### config.mk
export PLATFORM = ihp-sg13g2
export DESIGN_NAME = aes_word_loader
export DESIGN_NICKNAME = d
export VERILOG_FILES = /design/src/rtl/aes_word_loader.sv
export SDC_FILE = /design/constraint.sdc
export NUM_CORES = 1
export LEC_CHECK = 0
export ABC_CLOCK_PERIOD_IN_PS = 1200
export BUFFER_PORTS_ARGS = -buffer_cell sg13g2_buf_2
export CORE_MARGIN = 25
export CORE_UTILIZATION = 54
export CTS_CLUSTER_DIAMETER = 120
export DETAILED_ROUTE_END_ITERATION = 10
export PLACE_DENSITY_LB_ADDON = 0.2
export SETUP_SLACK_MARGIN = 0.1
export SLEW_MARGIN = 10
export SYNTH_ARGS = -nofsm -noshare
export SYNTH_HDL_FRONTEND = slang
export SYNTH_SLANG_ARGS = --single-unit
### constraint.sdc
create_clock -name clk -period 1.2 [get_ports clk]
set_input_delay 0.12 -clock clk [delete_from_list [all_inputs] [get_ports clk]]
set_output_delay 0.12 -clock clk [all_outputs]
set_load 0.03 [all_outputs]
### src/rtl/aes_word_loader.sv
// Word-stream front end for the AES core: packs 32-bit words into a 128-bit key
// and plaintext block, then holds the pair under a block-level valid/ready handshake.
module aes_word_loader #(
   parameter int unsigned CNT_W = 16
) (
   input  logic             clk,
   input  logic             rst,
   input  logic [31:0]      s_word,
   input  logic             s_valid,
   output logic             s_ready,
   input  logic             key_reuse,
   output logic [0:127]     plain_data,
   output logic [0:127]     key_input,
   output logic             blk_valid,
   input  logic             blk_ready,
   output logic [CNT_W-1:0] blk_cnt,
   output logic             err_nokey
);

   typedef enum logic [1:0] {
      IDLE     = 2'd0,
      LOAD_KEY = 2'd1,
      LOAD_PT  = 2'd2,
      PRESENT  = 2'd3
   } state_e;

   state_e           state_q;
   logic [1:0]       idx_q;
   logic             key_loaded_q;
   logic [0:127]     key_q;
   logic [0:127]     pt_q;
   logic             blk_valid_q;
   logic             s_ready_q;
   logic [CNT_W-1:0] blk_cnt_q;
   logic             err_nokey_q;

   logic             accept;
   logic [6:0]       base;

   assign accept = s_valid && s_ready_q;
   // Word k of a group occupies bits [32k : 32k+31], word 0 at the MSB end.
   assign base   = {idx_q, 5'd0};

   always_ff @(posedge clk) begin
      if (rst) begin
         state_q      <= IDLE;
         idx_q        <= 2'd0;
         key_loaded_q <= 1'b0;
         key_q        <= '0;
         pt_q         <= '0;
         blk_valid_q  <= 1'b0;
         s_ready_q    <= 1'b1;
         blk_cnt_q    <= '0;
         err_nokey_q  <= 1'b0;
      end else begin
         case (state_q)
            IDLE: begin
               if (accept) begin
                  idx_q <= 2'd1;
                  if (key_reuse && key_loaded_q) begin
                     pt_q[0:31] <= s_word;
                     state_q    <= LOAD_PT;
                  end else begin
                     // A reuse request with no key on file is flagged and parsed as a full frame.
                     if (key_reuse) begin
                        err_nokey_q <= 1'b1;
                     end
                     key_q[0:31] <= s_word;
                     state_q     <= LOAD_KEY;
                  end
               end
            end
            LOAD_KEY: begin
               if (accept) begin
                  key_q[base +: 32] <= s_word;
                  idx_q             <= idx_q + 2'd1;
                  if (idx_q == 2'd3) begin
                     key_loaded_q <= 1'b1;
                     state_q      <= LOAD_PT;
                  end
               end
            end
            LOAD_PT: begin
               if (accept) begin
                  pt_q[base +: 32] <= s_word;
                  idx_q            <= idx_q + 2'd1;
                  if (idx_q == 2'd3) begin
                     blk_valid_q <= 1'b1;
                     s_ready_q   <= 1'b0;
                     state_q     <= PRESENT;
                  end
               end
            end
            PRESENT: begin
               if (blk_ready) begin
                  blk_valid_q <= 1'b0;
                  s_ready_q   <= 1'b1;
                  blk_cnt_q   <= blk_cnt_q + CNT_W'(1);
                  idx_q       <= 2'd0;
                  state_q     <= IDLE;
               end
            end
            default: begin
               state_q <= IDLE;
            end
         endcase
      end
   end

   assign s_ready    = s_ready_q;
   assign plain_data = pt_q;
   assign key_input  = key_q;
   assign blk_valid  = blk_valid_q;
   assign blk_cnt    = blk_cnt_q;
   assign err_nokey  = err_nokey_q;

endmodule

==> impl_metrics.tcl, run 1 <==
set metrics [dict create \
    hold_end "key_input[29]$_SDFFE_PP0P_" \
    tightest_slew_ps 280.2 \
    rsz0062_at_grt "true" \
    slowest_delay_ps 230 \
    numPortBuffers 311 \
    cts_sinks 280 \
    fin_setup_tns_ps 0 \
    fp-row-count 54 \
    nNetsFinal 2112 \
    synth.area.top_cells "dfrbpq_1 (59%), nand2_1 (11%), a21oi_1 (10%), nand2b_1 (3.9%), buf_8 (3.1%)" \
    fmax_mhz 845.2 \
    crit_arrival_ps 1350 \
    path_max_fanout 8 \
    status "complete, no violations" \
    wl_metal4_microns 3272 \
    grt_overflow 0 \
    hold_start "s_word[2]" \
    cts.path.max_buffers 3 \
    drtIter0Drc 848 \
    synth_xor_area_share_pct 0.7545 \
    ys_warn_count 1 \
    reg2regPathDepth 6 \
    synthesis.area_sq_um 23080 \
    powerDensity_nw_per_um2 641.0 \
    tap_cells 0 \
    r2r_slack_ps 20 \
    synth_mux_area_share_pct 0.07860 \
    drv_fanout 0 \
    yosys.area.top_type "dfrbpq_1" \
    synthCells 1320 \
    cts_tree "done" \
    pre_cts_ws_ps -159.3 \
    vias_per_cell 5.752 \
    period_minus_slack_ps 1183 \
    ys.flop_type "dfrbpq_1" \
    gr-usage-all-layers_pct 11.53 \
    dr_wl_metal3_microns 27550 \
    metal2_length_microns 34550 \
    startpoint_type "flop" \
    drc_errors 0 \
    path_cells "inv_1 -> o21ai_1 -> buf_4 -> buf_8 -> nand4_1 -> a21oi_1" \
    die_area_sq_um 65930 \
    grt_pass1_vias 11287 \
    layout-drive-gt1-share_pct 42.40 \
    finalWirelength_microns 65430 \
    grt_pass1_wl_microns 86150 \
    finalHoldViolations 0 \
    dr.pass1.iters 5 \
    synthSimpleGateAreaFrac_pct 19.95 \
    vias 11952 \
    die_x_microns 256.8 \
    yosys.area.top_type_share_pct 59.42 \
    hold_buffers 0 \
    area_growth_pct 49.93 \
    fin_crit_sh_pct 98.60 \
    ios 312 \
    h-tree-depth 3 \
    r2r_end "plain_data[25]$_SDFFE_PP0P_" \
    min_delay_path_depth 3 \
    clock_latency_ps 310 \
    numCtsBuffers 44 \
    wl_per_cell_microns 31.49 \
    critPathCaptureType "flop" \
    hp-class "in -> reg" \
    antenna_found_initial 0 \
    diodes 0 \
    place.gp.congestion 0.5830 \
    timing.rr.start "state_q[1]$_SDFFE_PP0P_" \
    worstSetupPathType "reg -> reg" \
    finClkSkew_ps 7.552 \
    seq_area_frac_synth_pct 59.42 \
    ys_ff_latch 280 \
    dp_hpwl_microns 45400 \
    maxSlewViolCount 0 \
    vdd_drop_max_mv 9.934 \
    grt_max_degree 9 \
    cp_data_required_time_ps 1370 \
    relSlewSlack_pct 88.82 \
    slowest_stage "dfrbpq_2" \
    ant_nets 0 \
    die_h_microns 256.8 \
    setup_violations 0 \
    maxCapViolations 0 \
    ys_types 33 \
    synth_area_per_cell_sq_um 17.49 \
    core_sq_um 42030 \
    cts-root-buf "buf_8" \
    synth_compound_area_share_pct 12.22 \
    fin_ws_ps 16.79 \
    start_util_pct 54.92 \
    power_leakage_nw 809.4 \
    synth_comb_area_leader "simple AND/OR/NAND/NOR gates" \
    clk_pin_slew_worst_paths_ps 30 \
]
## cells in the final DEF, fill, tap and decap left out, types with 5 or more instances in the layout
cell and n:
dfrbpq_2 8, nor2_1 21, dfrbpq_1 272, xnor2_1 8
nor3_2 8, buf_2 342, tiehi 280, or3_1 5
a21oi_2 146, buf_4 20, nand2_1 164, nand2_2 195
buf_1 109, o21ai_1 41, a21oi_1 120, buf_16 85
nor2b_1 5, nand4_1 42, buf_8 68, nand2b_1 99
inv_1 7
## where the power goes
group	switching, mW	internal [mW]
sequential	0.0472	12.8
combinational	0.768	0.413
clock	2.81	5.37
## sequential cells by signal, indices dropped and copies added, names as in the netlist
name and cells:
key_input 128, plain_data 128, blk_cnt 16, idx_q 2, state_q 2, blk_valid 1, err_nokey 1, key_loaded_q 1
s_ready 1
## how the worst max path moves through the flow
stage                                   end                    start  cells after the start
3_5_place_dp     key_input[16]$_SDFFE_PP0P_     s_ready$_SDFFE_PP1P_                      7
6_report        plain_data[25]$_SDFFE_PP0P_  state_q[1]$_SDFFE_PP0P_                      6
3_3_place_gp      key_input[1]$_SDFFE_PP0P_     s_ready$_SDFFE_PP1P_                      7
2_1_floorplan      blk_cnt[14]$_SDFFE_PP0P_  blk_cnt[0]$_SDFFE_PP0P_                      6
5_1_grt        plain_data[123]$_SDFFE_PP0P_  state_q[0]$_SDFFE_PP0P_                      7
4_1_cts         plain_data[97]$_SDFFE_PP0P_     s_ready$_SDFFE_PP1P_                      7
## repair_timing
action                     CTS  global route
setup endpoints to repair  247           249
hold endpoints to repair     0             0
pin swaps                   52           172
resized for setup           90           494
setup buffers               36            44
## cell type report
| class | instances | area (sq um) |
|---|---|---|
| tie | 280 | 2032 |
| fill | 1420 | 7423 |
| clock buffer | 49 | 2027 |
| multi-input combinational | 886 | 9157 |
| sequential | 280 | 13730 |
| timing repair buffer | 575 | 7617 |
| inverter | 8 | 45.36 |
## per-layer routing
| layer | global-route usage [%] | part of all wire [%] |
|---|---|---|
| Metal2 | 29.13 | 53 |
| Metal5 | 0 | 0.092 |
| Metal4 | 0.06616 | 5.0 |
| Metal3 | 18.07 | 42 |
## cells by family (layout without fill, tap and decap cells)
family | count (synthesis) | count (layout)
and+or+nand+nor | 563 | 563
DFF | 280 | 280
other | 1 | 280
buffers and inverters | 153 | 632
muxes | 1 | 1
AOI/OAI and AO/OA | 310 | 310
xor gates and xnor gates | 12 | 12
## worst max-delay path: cells and delay by family (launching register included)
kind                   cells  cell delay (ps)
AOI/OAI and AO/OA          2              310
DFF                        1              230
and+or+nand+nor            1              150
buffers and inverters      3              350
## synth_stat cells, types with 6 or more instances
cell,instances
nand2_1,358
dfrbpq_1,280
a21oi_1,266
nand2b_1,100
buf_2,58
buf_1,50
nand4_1,42
o21ai_1,41
buf_8,30
nor2_1,22
inv_1,8
xnor2_1,8
buf_4,7
nor3_2,6
## metrics by stage
stage	cell area, sq um	power [mW]	hold WS [ps]	utilization (%)	instances
after floorplan	25110	13.43	276.9	-	1599
after global placement	28170	13.75	282.7	67.01	1949
after detailed placement	28170	13.76	285.7	67.01	1949
after CTS	31040	21.91	43.36	73.84	2034
after global routing	34610	22.60	50.88	82.34	2078
final	34610	22.18	85.53	82.34	2078
Note: power is estimated with default switching activity, not from simulation.
==> run 2: changes to the inputs <==
CAP_MARGIN = 20   (was default)
CORE_MARGIN = 20   (was 25)
SLEW_MARGIN = 15   (was 10)
==> run 2 against run 1 <==
Critical path depth increased by 2. Die area decreased by 7.6%. Sequential share of layout area increased by 0.17 points. Design area decreased by 0.42%. Register-to-register slack about the same. Hold slack got worse by 48 ps. Non-clock buffer count decreased by 27. Total power increased by 0.19%. Setup slack about the same. Core utilization increased by 1.0 points. Sequential power about the same. Highest routed layer is now Metal4.
==> impl_metrics.tcl, run 2 (synthesis gave the netlist of run 1 again) <==
set metrics [dict create \
    whs_ps 37.22 \
    finalHoldViolations 0 \
    place.gp.congestion 0.5598 \
    fin_ws_ps 16.91 \
    grt_max_degree 9 \
    die_x_microns 246.8 \
    fp-row-count 53 \
    maxCapViolations 0 \
    fin_crit_sh_pct 98.59 \
    grt_pass1_vias 11263 \
    final_common_cell "buf_2" \
    period_minus_slack_ps 1183 \
    area_growth_pct 49.29 \
    startpoint_type "flop" \
    tap_cells 0 \
    core_sq_um 41350 \
    tightest_slew_ps 259.3 \
    grt_overflow 0 \
    dr.pass1.iters 5 \
    fmax_mhz 845.2 \
    power_mw 22.23 \
    place_inst 1943 \
    cpMostUsedCell "buf_2" \
    crit_arrival_ps 1360 \
    grt_pass1_wl_microns 85560 \
    cts_sinks 280 \
    rsz0062_at_grt "true" \
    final_area_sq_um 34460 \
    timing.rr.start "idx_q[0]$_SDFFE_PP0P_" \
    cp-endpoint "plain_data[117]$_SDFFE_PP0P_" \
    dp_hpwl_microns 44200 \
    finClkSkew_ps 10.71 \
    start_util_pct 55.83 \
    worstSetupPathType "reg -> reg" \
    cp_data_required_time_ps 1370 \
    postLayoutCoreUtil_pct 83.34 \
    fillerInstances 1465 \
    hp-class "in -> reg" \
    path_max_fanout 7 \
    gr-usage-all-layers_pct 12.17 \
    drc_errors 0 \
    ios 312 \
    slowest_delay_ps 210 \
    h-tree-depth 3 \
    path_cells "buf_2 -> nand2_2 -> nor3_2 -> buf_2 -> buf_8 -> buf_2 -> nand2b_1 -> a21oi_1" \
    critPathCaptureType "flop" \
    powerDensity_nw_per_um2 644.9 \
    r2r_end "plain_data[117]$_SDFFE_PP0P_" \
    vias 11728 \
    cts_tree "done" \
    final_cell_count_no_fill 2051 \
    numPortBuffers 311 \
    reg2regPathDepth 8 \
    power_leakage_nw 755.7 \
    clock_latency_ps 310 \
    status "complete, no violations" \
    nNetsFinal 2085 \
    maxSlewViolCount 0 \
    final_cell_mix "buf_2 (335), tiehi (280), dfrbpq_1 (272), nand2_2 (203), nand2_1 (156)" \
    diodes 0 \
    fin_setup_tns_ps 0 \
    r2r_slack_ps 20 \
    critical_path.startpoint "idx_q[0]$_SDFFE_PP0P_" \
    vias_per_cell 5.718 \
    pre_cts_ws_ps -45.30 \
    drv_fanout 0 \
    layout.area.seq_sq_um 13730 \
    die_h_microns 246.8 \
    drtIter0Drc 855 \
    wl_per_cell_microns 31.09 \
    vdd_drop_max_mv 20.73 \
    clk_pin_slew_worst_paths_ps 30 \
    ant_nets 0 \
    numCtsBuffers 44 \
    slowest_stage "dfrbpq_2" \
    relSlewSlack_pct 89.66 \
    layout-drive-gt1-share_pct 43.25 \
    setup_violations 0 \
    antenna_found_initial 0 \
    cts-root-buf "buf_8" \
    die_area_sq_um 60890 \
    multi_input_area_sq_um 9204 \
    dpl_cell_area_sq_um 28080 \
    cts.path.max_buffers 3 \
    finalWirelength_microns 63780 \
]
## run 2: changes by cell type in the layout (fill, tap and decap cells not counted), sizes merged
cell,previous run,this run
buf,624,597
## run 2: worst min-delay path by stage
stage / start / cells past startpoint / to / slack [ps]
6_report: rst / 2 / blk_cnt[3]$_SDFFE_PP0P_ / 40
4_1_cts: rst / 2 / blk_cnt[3]$_SDFFE_PP0P_ / 20
5_1_grt: rst / 2 / blk_cnt[3]$_SDFFE_PP0P_ / 10
3_5_place_dp: key_input[19]$_SDFFE_PP0P_ / 2 / key_input[19]$_SDFFE_PP0P_ / 290
2_1_floorplan: blk_ready / 3 / idx_q[0]$_SDFFE_PP0P_ / 280
3_3_place_gp: err_nokey$_SDFFE_PP0P_ / 2 / err_nokey$_SDFFE_PP0P_ / 280
## run 2: cell type report
| type | count | share of cell area (%) |
|---|---|---|
| clock buffers | 49 | 5.881 |
| inverters | 8 | 0.1316 |
| multi-input cells | 886 | 26.71 |
| flip-flops and latches | 280 | 39.84 |
| tie cells | 280 | 5.897 |
| repair buffers | 548 | 21.54 |
## run 2: what timing repair did
action | CTS | global route
hold buffers | 0 | 0
setup buffers | 12 | 47
endpoints found under the setup margin | 207 | 243
pin swaps | 27 | 179
resized for setup | 66 | 525
cloned | 0 | 0
## run 2: worst max-delay path: cells and delay by family, from the launching register on
family	cells	cell delay, ps
AOI/OAI and AO/OA	1	80
buffers and inverters	4	410
DFF	1	210
and+or+nand+nor	3	340
## run 2: metal layers
layer	wire, microns	up-vias	GRT usage (%)
Metal2	34380	5619	30.43
Metal5	0	-	0
Metal3	26950	346	19.21
Metal4	2442	0	0.2781
Metal1	-	5763	-
## run 2: report_power, final
group          total (mW)  switching (mW)  internal, mW
Sequential           12.8          0.0547          12.8
Clock                8.21            2.83          5.37
Combinational        1.19           0.759         0.428
==> run 3: changes to the inputs <==
CORE_MARGIN = default   (was 20)
==> run 3 against run 2 <==
Die area decreased by 4.0%. Global-route usage increased by 0.24 points. Clock power about the same. Design area decreased by 1.3%. Flip-flop and latch count unchanged. Hold slack improved by 36 ps. Count of clock-buffer cells in the layout unchanged. Sequential share of layout area increased by 0.51 points. Core utilization decreased by 2.6 points. Largest cell class unchanged.
==> impl_metrics.tcl, run 3 (synthesis gave the netlist of run 1 again) <==
set metrics [dict create \
    dpl_cell_area_sq_um 28090 \
    finalWirelength_microns 61480 \
    place_inst 1954 \
    cts_sinks 280 \
    timing.rr.start "state_q[0]$_SDFFE_PP0P_" \
    place.gp.congestion 0.5509 \
    dp_hpwl_microns 43250 \
    gr-usage-all-layers_pct 12.41 \
    die_x_microns 241.8 \
    area_growth_pct 47.41 \
    power_leakage_nw 826.7 \
    start_util_pct 54.79 \
    fin_crit_sh_pct 99.17 \
    antenna_found_initial 0 \
    die_h_microns 241.8 \
    cp_data_required_time_ps 1370 \
    postLayoutCoreUtil_pct 80.77 \
    grt_overflow 0 \
    vdd_drop_max_mv 11.48 \
    layout-drive-gt1-share_pct 39.99 \
    wl_per_cell_microns 29.87 \
    core_sq_um 42130 \
    fmax_mhz 840.3 \
    vias 11515 \
    grt_max_degree 9 \
    maxCapViolations 0 \
    h-tree-depth 3 \
    diodes 0 \
    numPortBuffers 311 \
    drtIter0Drc 770 \
    clock_latency_ps 310 \
    tap_cells 0 \
    powerDensity_nw_per_um2 651.3 \
    tightest_slew_ps 271.1 \
    cts_tree "done" \
    worstSetupPathType "reg -> reg" \
    ios 312 \
    final_common_cell "buf_2" \
    final_cell_mix "buf_2 (342), tiehi (280), dfrbpq_1 (271), nand2_1 (189), nand2_2 (170)" \
    vias_per_cell 5.595 \
    drv_fanout 0 \
    clk_pin_slew_worst_paths_ps 30 \
    hold_buffers 0 \
    nNetsFinal 2092 \
    fillerInstances 1538 \
    finalHoldViolations 0 \
    maxSlewViolCount 0 \
    crit_arrival_ps 1360 \
    setup_violations 0 \
    rsz0062_at_grt "true" \
    r2r_end "plain_data[83]$_SDFFE_PP0P_" \
    reg2regPathDepth 7 \
    power_mw 22.16 \
    final_area_sq_um 34030 \
    die_area_sq_um 58450 \
    relSlewSlack_pct 89.19 \
    status "complete, no violations" \
    numCtsBuffers 44 \
    hp-class "in -> reg" \
    dr.pass1.iters 5 \
    cts.path.max_buffers 3 \
    finClkSkew_ps 6.893 \
    cts-root-buf "buf_8" \
    final_cell_count_no_fill 2058 \
    grt_pass1_wl_microns 83570 \
    cp-endpoint "plain_data[83]$_SDFFE_PP0P_" \
    fp-row-count 54 \
    path_max_fanout 8 \
    grt_pass1_vias 11180 \
    critical_path.startpoint "state_q[0]$_SDFFE_PP0P_" \
    ant_nets 0 \
    drc_errors 0 \
    r2r_slack_ps 10 \
    critPathCaptureType "flop" \
    period_minus_slack_ps 1190 \
    startpoint_type "flop" \
]
[run 3: cell count changes in the layout (fill, tap and decap cells not counted), moves of 8 or more]
cell     previous run  this run
nand2_1           156       189
buf_1              88       103
buf_8              79        71
a21oi_1           117       139
nand2_2           203       170
a21oi_2           149       127
[run 3: layout make-up]
class	instances	area, sq um	area share, %
clock buffer	49	2027	5.956
inverter	8	47.17	0.1386
multi-input combinational	886	8947	26.29
sequential	280	13730	40.36
timing repair buffer	555	7243	21.28
tie	280	2032	5.972
[run 3: layer usage]
metal,global-route usage [%],up-vias,wire [microns]
Metal2,30.84,5373,32960
Metal4,0.3362,2,2406
Metal5,0,-,0
Metal1,-,5770,-
Metal3,19.61,370,26110
[run 3: what timing repair did]
item,CTS,global route
setup buffers,16,39
endpoints found under the setup margin,235,247
pin swaps,12,169
resized for setup,44,482
[run 3: worst min path at each step]
stage	startpoint	slack [ps]	cells after the start	to
after floorplan	blk_ready	280	3	idx_q[0]$_SDFFE_PP0P_
after global placement	err_nokey$_SDFFE_PP0P_	280	2	err_nokey$_SDFFE_PP0P_
after detailed placement	key_input[78]$_SDFFE_PP0P_	290	2	key_input[78]$_SDFFE_PP0P_
after CTS	s_word[12]	50	3	key_input[19]$_SDFFE_PP0P_
after global routing	s_word[31]	50	3	plain_data[32]$_SDFFE_PP0P_
final	s_word[13]	70	3	key_input[18]$_SDFFE_PP0P_
[run 3: worst max-delay path, stage by stage (launching register included)]
cell	delay [ps]
dfrbpq_2	220
nand2b_2	170
nor3_2	150
buf_8	150
buf_16	90
buf_1	90
nand2_1	90
a21oi_1	90
[run 3: where the power goes]
group	internal [mW]	switching (mW)
registers	12.8	0.0521
clock network	5.37	2.83
logic	0.395	0.736
total	18.5	3.62
[run 3: through the flow]
stage | setup slack, ps | hold slack, ps | setup TNS [ps]
floorplan | 97.83 | 276.9 | 0
global placement | -57.82 | 279.2 | -1163
CTS | 72.67 | 46.07 | 0
finish | 9.933 | 72.79 | 0
global route | -58.39 | 47.63 | -74.70
detailed placement | -91.26 | 287.8 | -3193
